File: src/rtl/ibex_multdiv_iter.sv
// Iterative multiplier/divider for the EX stage.
// Multiplies MUL_STEP bits per cycle (shift-add) and divides one quotient
// bit per cycle (restoring) on magnitudes, then applies the sign fix-up in a
// single FIX cycle. Request/response use valid/ready; kill_i flushes an op.
module ibex_multdiv_iter #(
    parameter int unsigned WIDTH    = 32,
    parameter int unsigned MUL_STEP = 1,
    parameter bit          DIT      = 1'b0
) (
    input  logic             clk,
    input  logic             rst_n,
    input  logic             req_valid_i,
    output logic             req_ready_o,
    input  logic [2:0]       op_i,
    input  logic [WIDTH-1:0] op_a_i,
    input  logic [WIDTH-1:0] op_b_i,
    input  logic             kill_i,
    output logic             resp_valid_o,
    input  logic             resp_ready_i,
    output logic [WIDTH-1:0] resp_data_o,
    output logic             busy_o
);

    localparam int unsigned PW       = 2 * WIDTH;
    localparam int unsigned CNT_W    = $clog2(WIDTH) + 1;
    localparam int unsigned MUL_ITER = WIDTH / MUL_STEP;

    typedef enum logic [1:0] {
        IDLE = 2'd0,
        COMP = 2'd1,
        FIX  = 2'd2,
        DONE = 2'd3
    } state_e;

    state_e             state_q;
    logic [2:0]         op_q;
    logic               sa_q;
    logic               sb_q;
    logic               b_zero_q;
    logic [CNT_W-1:0]   cnt_q;
    logic [PW-1:0]      mcand_q;
    logic [WIDTH-1:0]   mplier_q;
    logic [PW-1:0]      acc_q;
    logic [WIDTH-1:0]   divisor_q;
    logic [WIDTH-1:0]   quo_q;
    logic [WIDTH-1:0]   rem_q;
    logic [WIDTH-1:0]   resp_data_q;

    // Request-side decode: signedness per op and operand magnitudes
    logic               sa_c;
    logic               sb_c;
    logic               is_div_c;
    logic               b_is_zero_c;
    logic [WIDTH-1:0]   a_mag_c;
    logic [WIDTH-1:0]   b_mag_c;

    always_comb begin
        is_div_c    = op_i[2];
        sa_c        = ((op_i == 3'd1) | (op_i == 3'd2) | (op_i == 3'd4) | (op_i == 3'd6))
                      & op_a_i[WIDTH-1];
        sb_c        = ((op_i == 3'd1) | (op_i == 3'd4) | (op_i == 3'd6)) & op_b_i[WIDTH-1];
        b_is_zero_c = (op_b_i == '0);
        a_mag_c     = sa_c ? -op_a_i : op_a_i;
        b_mag_c     = sb_c ? -op_b_i : op_b_i;
    end

    // Multiplier step: add |a| shifted by each set bit of the low multiplier digit
    logic [PW-1:0] pp_c;
    logic [PW-1:0] acc_sum_c;

    always_comb begin
        pp_c = '0;
        for (int i = 0; i < int'(MUL_STEP); i++) begin
            if (mplier_q[i]) begin
                pp_c = pp_c + (mcand_q << i);
            end
        end
        acc_sum_c = acc_q + pp_c;
    end

    // Divider step: trial subtract of the divisor from the shifted partial remainder
    logic [WIDTH:0]   shifted_c;
    logic [WIDTH+1:0] trial_c;
    logic [WIDTH-1:0] rem_nxt_c;
    logic             q_bit_c;
    logic             unused_trial_bit;

    always_comb begin
        shifted_c = {rem_q, quo_q[WIDTH-1]};
        trial_c   = {1'b0, shifted_c} - {2'b00, divisor_q};
        q_bit_c   = ~trial_c[WIDTH+1];
        rem_nxt_c = trial_c[WIDTH+1] ? shifted_c[WIDTH-1:0] : trial_c[WIDTH-1:0];
    end

    // A non-negative trial result is below the divisor, so its top bit is always zero
    assign unused_trial_bit = trial_c[WIDTH];

    // Sign fix-up and result selection for the FIX cycle
    logic [PW-1:0]    prod_fix_c;
    logic [WIDTH-1:0] quo_fix_c;
    logic [WIDTH-1:0] rem_fix_c;
    logic [WIDTH-1:0] result_c;

    always_comb begin
        prod_fix_c = (sa_q ^ sb_q) ? -acc_q : acc_q;
        quo_fix_c  = ((sa_q ^ sb_q) & ~b_zero_q) ? -quo_q : quo_q;
        rem_fix_c  = sa_q ? -rem_q : rem_q;
        case (op_q)
            3'd0:                result_c = prod_fix_c[WIDTH-1:0];
            3'd1, 3'd2, 3'd3:    result_c = prod_fix_c[PW-1:WIDTH];
            3'd4, 3'd5:          result_c = quo_fix_c;
            default:             result_c = rem_fix_c;
        endcase
    end

    // Control FSM and datapath registers
    always_ff @(posedge clk or negedge rst_n) begin
        if (!rst_n) begin
            state_q     <= IDLE;
            op_q        <= '0;
            sa_q        <= 1'b0;
            sb_q        <= 1'b0;
            b_zero_q    <= 1'b0;
            cnt_q       <= '0;
            mcand_q     <= '0;
            mplier_q    <= '0;
            acc_q       <= '0;
            divisor_q   <= '0;
            quo_q       <= '0;
            rem_q       <= '0;
            resp_data_q <= '0;
        end else if (kill_i) begin
            state_q <= IDLE;
        end else begin
            case (state_q)
                IDLE: begin
                    if (req_valid_i) begin
                        op_q      <= op_i;
                        sa_q      <= sa_c;
                        sb_q      <= sb_c;
                        b_zero_q  <= b_is_zero_c;
                        mcand_q   <= {{WIDTH{1'b0}}, a_mag_c};
                        mplier_q  <= b_mag_c;
                        acc_q     <= '0;
                        divisor_q <= b_mag_c;
                        quo_q     <= a_mag_c;
                        rem_q     <= '0;
                        cnt_q     <= is_div_c ? CNT_W'(WIDTH) : CNT_W'(MUL_ITER);
                        if (!DIT && is_div_c && b_is_zero_c) begin
                            // Divide by zero resolves without iterating
                            resp_data_q <= op_i[1] ? op_a_i : '1;
                            state_q     <= DONE;
                        end else begin
                            state_q <= COMP;
                        end
                    end
                end
                COMP: begin
                    if (op_q[2]) begin
                        rem_q <= rem_nxt_c;
                        quo_q <= {quo_q[WIDTH-2:0], q_bit_c};
                    end else begin
                        acc_q    <= acc_sum_c;
                        mcand_q  <= mcand_q << MUL_STEP;
                        mplier_q <= mplier_q >> MUL_STEP;
                    end
                    cnt_q <= cnt_q - CNT_W'(1);
                    if ((cnt_q == CNT_W'(1)) || (!DIT && !op_q[2] && (mplier_q == '0))) begin
                        state_q <= FIX;
                    end
                end
                FIX: begin
                    resp_data_q <= result_c;
                    state_q     <= DONE;
                end
                DONE: begin
                    if (resp_ready_i) begin
                        state_q <= IDLE;
                    end
                end
                default: state_q <= IDLE;
            endcase
        end
    end

    assign req_ready_o  = (state_q == IDLE) & ~kill_i;
    assign resp_valid_o = (state_q == DONE);
    assign busy_o       = (state_q != IDLE);
    assign resp_data_o  = resp_data_q;

endmodule

File: config.mk
export PLATFORM = ihp-sg13g2
export DESIGN_NAME = ibex_multdiv_iter
export DESIGN_NICKNAME = d
export VERILOG_FILES = /design/src/rtl/ibex_multdiv_iter.sv
export SDC_FILE = /design/constraint.sdc
export NUM_CORES = 1
export LEC_CHECK = 0
export BUFFER_PORTS_ARGS = -buffer_cell sg13g2_buf_4
export CORE_ASPECT_RATIO = 1.2
export CORE_MARGIN = 30
export CORE_UTILIZATION = 40
export CTS_BUF_LIST = sg13g2_buf_8
export DETAILED_ROUTE_END_ITERATION = 8
export GPL_ROUTABILITY_DRIVEN = 0
export GPL_TIMING_DRIVEN = 0
export PLACE_DENSITY = 0.64
export SLEW_MARGIN = 30
export SYNTH_ARGS = -nofsm -noshare
export SYNTH_HDL_FRONTEND = slang
export SYNTH_SLANG_ARGS = --single-unit
File: constraint.sdc
create_clock -name clk -period 5.1 [get_ports clk]
set_input_delay 0.255 -clock clk [delete_from_list [all_inputs] [get_ports clk]]
set_output_delay 0.255 -clock clk [all_outputs]
set_load 0.02 [all_outputs]
==> results.json, run 1 <==
{
  "status": "finished, final reports clean",
  "n_antenna_cell": 0,
  "layout-drive-gt1-share": 0.06254,
  "netlist_instances": 3874,
  "clock-skew-final_ns": 0.02195,
  "final_hold_viol_count": 0,
  "die_h_um": 442.3,
  "cts_inserted_buffers": 48,
  "critical_path_peak_fanout": 8,
  "routed_wire_length_per_instance_um": 37.00,
  "synthesis.area_mm2": 0.04872,
  "count_of_h_tree_levels_built_during_cts": 3,
  "place_ws_ns": -1.606,
  "avgSynthCellArea_um2": 12.58,
  "design.die.area_mm2": 0.1675,
  "num_vias": 30340,
  "layout.nets": 4400,
  "cts_post_setup_buffers_inserted": 0,
  "drv_fanout": 0,
  "report.power.total_mw": 11.87,
  "syn_to_final_growth_pct": 10.01,
  "count_of_warnings_emitted_by_yosys": 1,
  "total_leakage_power_nw": 4439,
  "post_route_antenna_net_violation_count": 0,
  "synth.ff_latch_count": 302,
  "tritoncts_num_sinks": 302,
  "crit_path_start_kind": "register",
  "yosysSeqAreaShare": 0.3037,
  "io_pins": 107,
  "chipWidth_um": 378.6,
  "syn-num-nets": 3946,
  "global_route_wire_length_before_repair_mm": 225.5,
  "detailed_route_drc_error_count": 0,
  "fp-row-count": 101,
  "detail_route.vias_per_cell": 7.001,
  "number_of_tap_cells_inserted": 0,
  "final-setup-viol-count": 0,
  "cellPowerDensity_mw_per_mm2": 221.5,
  "clock_transition_at_path_regs_ns": 0.03,
  "final_critical_path_setup_slack_ns": 0.2008,
  "worstHoldPathType": "in -> reg",
  "crit_type": "reg -> reg",
  "timing.final.crit_share": 0.9606,
  "first_iter_violations": 2965,
  "final.hold.worst_slack_ns": 0.1163,
  "worst_slew_pin_slew_ns": 0.5432,
  "crit_path_max_incr_delay_ns": 0.19,
  "grt_antenna_before_repair": 0,
  "postRouteWirelength_mm": 160.3,
  "cts.root.buffer_cell": "sg13g2_buf_8",
  "cp.required_ns": 5.28,
  "crit_path_end_kind": "register",
  "period_needed_ns": 4.899,
  "io_buffers": 88,
  "timing.slew.headroom": 0.7834,
  "overflow_left_after_global_routing": 0,
  "hpwlAfterDp_mm": 134.4,
  "clock_insertion_delay_at_the_later_pin_of_the_skew_report_ns": 0.33,
  "tritoncts": "done",
  "grt_pass1_vias": 27260,
  "grt_setup_unrepaired": "no",
  "max_clock_freq_mhz": 204.1,
  "drt_first_pass_iters": 5,
  "largest_net_degree_at_the_start_of_global_routing": 9,
  "critPathMostFrequentCell": "sg13g2_buf_2",
  "total_routing_resource_utilization_after_global_routing": 0.1216,
  "setup-tns-final_ns": 0,
  "fp.coreArea_mm2": 0.1215,
  "distinct_cells_synth": 38,
  "final-max-slew-violation-count": 0,
  "total_of_max_cap_violations": 0,
  "worst-endpoint-arrival_ns": 5.08,
  "worst_ir_drop_vdd_mv": 16.14,
  "clk_path_buf_depth": 3,
  "critical_path_top_delay_cell": "sg13g2_buf_4",
  "initial_utilization": 0.4010
}
[per-layer routing]
layer | vias to the layer above | share of wire | track usage | wire, um
Metal1 | 14100 | - | - | -
Metal5 | - | 0.0041 | 0.0001831 | 663
Metal4 | 79 | 0.13 | 0.02407 | 21270
Metal3 | 2015 | 0.40 | 0.1764 | 64580
Metal2 | 14140 | 0.46 | 0.3002 | 73820
[stage by stage]
stage	cells	util	instance area [um^2]
finish	4333	0.4411	53600
floorplan	3874	-	48720
global route	4333	0.4411	53600
CTS	4333	0.4409	53570
global placement	3962	0.4115	50000
detailed placement	4277	0.4303	52280
[path summary, 6_finish.rpt]
check                      slack, ns               to  cells after the start      startpoint
setup / recovery                0.20        acc_q[11]                     30     mplier_q[0]
hold / removal                  0.12     divisor_q[0]                      3       op_b_i[0]
setup reg to reg                0.20        acc_q[11]                     30     mplier_q[0]
hold reg to reg                 0.29   resp_data_o[1]                      2  resp_data_o[1]
max in group asynchronous       3.47  resp_data_o[24]                      7           rst_n
min in group asynchronous       0.68         quo_q[8]                      3           rst_n
[repair_timing]
| item | in CTS | in global routing |
|---|---|---|
| hold endpoints to repair | 1 | 0 |
| gates resized for setup | 17 | 5 |
| setup endpoints to repair | 56 | 13 |
| hold buffers | 1 | 0 |
[synthesized netlist by cell type]
master | number | area share
sg13g2_or4_1 | 14 | 0.0042
sg13g2_xor2_1 | 116 | 0.035
sg13g2_nand2_1 | 408 | 0.061
sg13g2_nor4_1 | 36 | 0.0080
sg13g2_nand2b_1 | 60 | 0.011
sg13g2_and2_1 | 75 | 0.014
sg13g2_and4_1 | 9 | 0.0027
sg13g2_and3_1 | 25 | 0.0065
sg13g2_inv_1 | 173 | 0.019
sg13g2_mux2_2 | 2 | 0.00082
sg13g2_nor2_1 | 286 | 0.043
sg13g2_nor3_1 | 121 | 0.023
sg13g2_or2_1 | 54 | 0.010
sg13g2_nor4_2 | 10 | 0.0045
sg13g2_nor3_2 | 5 | 0.0017
sg13g2_or2_2 | 1 | 0.00022
sg13g2_a22oi_1 | 115 | 0.026
sg13g2_nand3b_1 | 15 | 0.0039
sg13g2_dlygate4sd2_1 | 1 | 0.00030
sg13g2_a21oi_1 | 184 | 0.034
sg13g2_xnor2_1 | 251 | 0.075
sg13g2_nand4_1 | 25 | 0.0056
sg13g2_nand2_2 | 6 | 0.0013
sg13g2_a21o_1 | 78 | 0.020
sg13g2_a221oi_1 | 65 | 0.019
sg13g2_buf_8 | 11 | 0.0053
sg13g2_buf_4 | 28 | 0.0083
sg13g2_mux2_1 | 13 | 0.0048
sg13g2_o21ai_1 | 617 | 0.11
sg13g2_buf_2 | 47 | 0.0088
sg13g2_or3_1 | 23 | 0.0060
sg13g2_nor2b_2 | 1 | 0.00026
sg13g2_nand3_1 | 133 | 0.025
sg13g2_buf_1 | 438 | 0.065
sg13g2_and3_2 | 1 | 0.00026
sg13g2_buf_16 | 7 | 0.0065
sg13g2_dfrbpq_1 | 302 | 0.30
sg13g2_nor2b_1 | 118 | 0.022
[registers in the layout (all words and copies together) (netlist names)]
register	flops
acc_q	64
rem_q	32
op_q	3
state_q	2
sb_q	1
divisor_q	32
quo_q	32
b_zero_q	1
mplier_q	32
resp_data_o	32
cnt_q	6
sa_q	1
mcand_q	64
[area by class of cell]
class	count	area, um^2
fillers	7804	67900
multi-input cells	2867	28380
flip-flops and latches	302	14790
plain buffers	532	4614
repair buffers	404	3642
clock buffers	51	1203
inverters	173	941.7
clock inverters	4	21.77
[layout by cell type, fill, tap and decap left out, drive strengths merged]
| cell type | Yosys | final |
|---|---|---|
| o21ai | 617 | 617 |
| inv | 173 | 177 |
| a221oi | 65 | 65 |
| dlygate4sd2 | 1 | 1 |
| xnor2 | 251 | 251 |
| a21oi | 184 | 184 |
| a21o | 78 | 78 |
| dlygate4sd3 | 0 | 1 |
| nand3 | 133 | 133 |
| nor4 | 46 | 46 |
| and2 | 75 | 75 |
| dfrbpq | 302 | 302 |
| nand3b | 15 | 15 |
| a22oi | 115 | 115 |
| or4 | 14 | 14 |
| nand4 | 25 | 25 |
| nor2 | 286 | 286 |
| nor2b | 119 | 119 |
| nand2b | 60 | 60 |
| or3 | 23 | 23 |
| mux2 | 15 | 15 |
| and3 | 26 | 26 |
| xor2 | 116 | 116 |
| and4 | 9 | 9 |
| nand2 | 414 | 414 |
| or2 | 55 | 55 |
| nor3 | 126 | 126 |
| buf | 531 | 985 |
[report_power, final]
group,internal (mW),switching (mW)
registers,4.23,0.226
logic,2.11,3.87
clock network,0.740,0.681
[critical path: cells and delay by family (launching register included)]
family	cells	cell delay, ns
AOI/OAI and AO/OA	3	0.30
buffers and inverters	27	4.26
DFF	1	0.17
[kinds of logic (layout without fill, tap and decap cells)]
group | Yosys count | in the layout | synth area share
xor+xnor | 367 | 367 | 0.1093
buf+inv | 705 | 1164 | 0.1138
mux | 15 | 15 | 0.005661
simple gates | 1426 | 1426 | 0.2530
compound gates | 1059 | 1059 | 0.2145
flops | 302 | 302 | 0.3037
Power figures use the tool's default switching activity.
==> run 2, diff against run 1 <==
Settings changed: CORE_MARGIN 30 to 25.
==> run 2 against run 1 <==
  * Sequential share of layout area about the same
  * Setup slack worse by 0.053 ns
  * First-iteration DRC count rose by 7.5%
  * Register-to-register slack lost 0.05 ns
  * Worst hold slack worse by 0.0036 ns
  * Largest power group unchanged
  * Clock power shrank 3%
  * Clock skew is 0.0028 ns lower
==> results.json, run 2 (synthesis results as in run 1) <==
{
  "fp-row-count": 100,
  "cp.required_ns": 5.29,
  "total_routing_resource_utilization_after_global_routing": 0.1269,
  "hpwlAfterDp_mm": 133.7,
  "io_buffers": 88,
  "total_of_max_cap_violations": 0,
  "worstReg2RegStart": "mplier_q[0]",
  "cts_inserted_buffers": 47,
  "metal4WireLength_mm": 21.68,
  "cts.root.buffer_cell": "sg13g2_buf_8",
  "io_pins": 107,
  "crit_type": "reg -> reg",
  "metal2Wirelength_mm": 73.37,
  "grt_pass1_vias": 27610,
  "fp.coreArea_mm2": 0.1201,
  "first_iter_violations": 3187,
  "largest_registers": "acc_q: 64 flops, mcand_q: 64 flops",
  "final-setup-viol-count": 0,
  "critical_path_top_delay_cell": "sg13g2_buf_4",
  "grt_antenna_before_repair": 3,
  "place_inst": 4278,
  "ff_latch_area_mm2": 0.01479,
  "number_of_tap_cells_inserted": 0,
  "timing.slew.headroom": 0.7469,
  "clock_transition_at_path_regs_ns": 0.03,
  "largest_net_degree_at_the_start_of_global_routing": 9,
  "worst_slew_pin_slew_ns": 0.6346,
  "cts_post_setup_buffers_inserted": 0,
  "period_needed_ns": 4.953,
  "layout-drive-gt1-share": 0.06212,
  "critical_path.startpoint": "mplier_q[0]",
  "post_route_antenna_net_violation_count": 0,
  "initial_utilization": 0.4056,
  "die_h_um": 432.3,
  "status": "finished, final reports clean",
  "drv_fanout": 0,
  "top_signal_layer_used": "Metal5",
  "worst-endpoint-arrival_ns": 5.14,
  "critical_path_peak_fanout": 8,
  "crit_path_start_kind": "register",
  "worstHoldPathType": "in -> reg",
  "wl_metal3_mm": 64.25,
  "crit_path_end_kind": "register",
  "final_hold_viol_count": 0,
  "global_route_wire_length_before_repair_mm": 226.2,
  "syn_to_final_growth_pct": 9.873,
  "routed_wire_length_per_instance_um": 36.93,
  "critPathMostFrequentCell": "sg13g2_buf_2",
  "min_path_cells": 3,
  "drt_first_pass_iters": 7,
  "hold_path_startpoint": "op_b_i[0]",
  "tritoncts_num_sinks": 302,
  "chipWidth_um": 368.6,
  "count_of_h_tree_levels_built_during_cts": 3,
  "tritoncts": "done",
  "layout.nets": 4400,
  "nFillCells": 7610,
  "timing.final.crit_share": 0.9711,
  "num_vias": 30080,
  "max_clock_freq_mhz": 201.9,
  "detailed_route_drc_error_count": 0,
  "cellPowerDensity_mw_per_mm2": 220.7,
  "postRouteWirelength_mm": 159.9,
  "clock_insertion_delay_at_the_later_pin_of_the_skew_report_ns": 0.33,
  "overflow_left_after_global_routing": 0,
  "clock-skew-final_ns": 0.01914,
  "instances_no_fill": 4330,
  "multi_input_area_mm2": 0.02838,
  "final-max-slew-violation-count": 0,
  "rr_worst_depth": 30,
  "detail_route.vias_per_cell": 6.946,
  "design.die.area_mm2": 0.1593,
  "n_antenna_cell": 0,
  "crit_path_max_incr_delay_ns": 0.20,
  "total_leakage_power_nw": 4375,
  "postLayoutCoreUtil": 0.4457,
  "clk_path_buf_depth": 3,
  "worst_ir_drop_vdd_mv": 5.180,
  "most_frequent_cells_in_the_layout": "sg13g2_buf_1 (741), sg13g2_o21ai_1 (617), sg13g2_nand2_1 (408)",
  "grt_setup_unrepaired": "no",
  "mostFrequentLayoutCell": "sg13g2_buf_1"
}
run 2: cell count changes in the layout (fill, tap and decap cells not counted), sizes merged:
cell / delta
buf: -1
inv: -2
run 2: path summary, 6_finish.rpt:
kind / endpoint / slack, ns
max in group asynchronous: resp_data_o[10] / 3.50
worst max register to register: acc_q[11] / 0.15
worst max-delay path: acc_q[11] / 0.15
min in group asynchronous: mcand_q[13] / 0.71
worst min register to register: resp_data_o[5] / 0.29
worst min-delay path: divisor_q[0] / 0.11
run 2: layer usage:
metal	vias up	global-route usage
Metal1	14100	-
Metal2	14050	0.3143
Metal3	1878	0.1811
Metal4	48	0.02687
Metal5	-	0.0007641
run 2: worst max-delay path: cells and delay by family, from the launching register on:
kind | cells | cell delay [ns]
AO/OA/AOI/OAI | 3 | 0.28
flip-flops | 1 | 0.17
buffers and inverters | 27 | 4.34
run 2: power by group:
group / internal (mW) / total (mW) / switching [mW]
logic: 2.11 / 5.97 / 3.86
clock network: 0.710 / 1.39 / 0.679
registers: 4.23 / 4.46 / 0.225
total: 7.05 / 11.8 / 4.76
run 2: timing repair:
| action | 4_1_cts | 5_1_grt |
|---|---|---|
| endpoints found under the hold margin | 1 | 0 |
| hold buffers | 1 | 0 |
| endpoints found under the setup margin | 55 | 13 |
| gates resized for setup | 15 | 4 |
run 2: layout make-up:
type / count / area share
multi-input combinational: 2867 / 0.5302
sequential: 302 / 0.2764
buffer: 532 / 0.08609
timing repair buffer: 405 / 0.06796
clock buffer: 49 / 0.02159
inverter: 173 / 0.01759
clock inverter: 2 / 0.0002034
run 2: stage by stage:
step / setup slack [ns] / cell area, um^2 / hold WS, ns / TNS, ns / total power [mW]
4_1_cts: 0.03465 / 53510 / 0.06043 / 0 / 11.66
5_1_grt: 0.02536 / 53530 / 0.06003 / 0 / 12.38
2_1_floorplan: 2.447 / 48720 / 0.2712 / 0 / 8.148
6_report: 0.1473 / 53530 / 0.1127 / 0 / 11.82
3_3_place_gp: 1.275 / 50000 / 0.2760 / 0 / 9.888
3_5_place_dp: -1.435 / 52290 / 0.2787 / -41.25 / 10.27
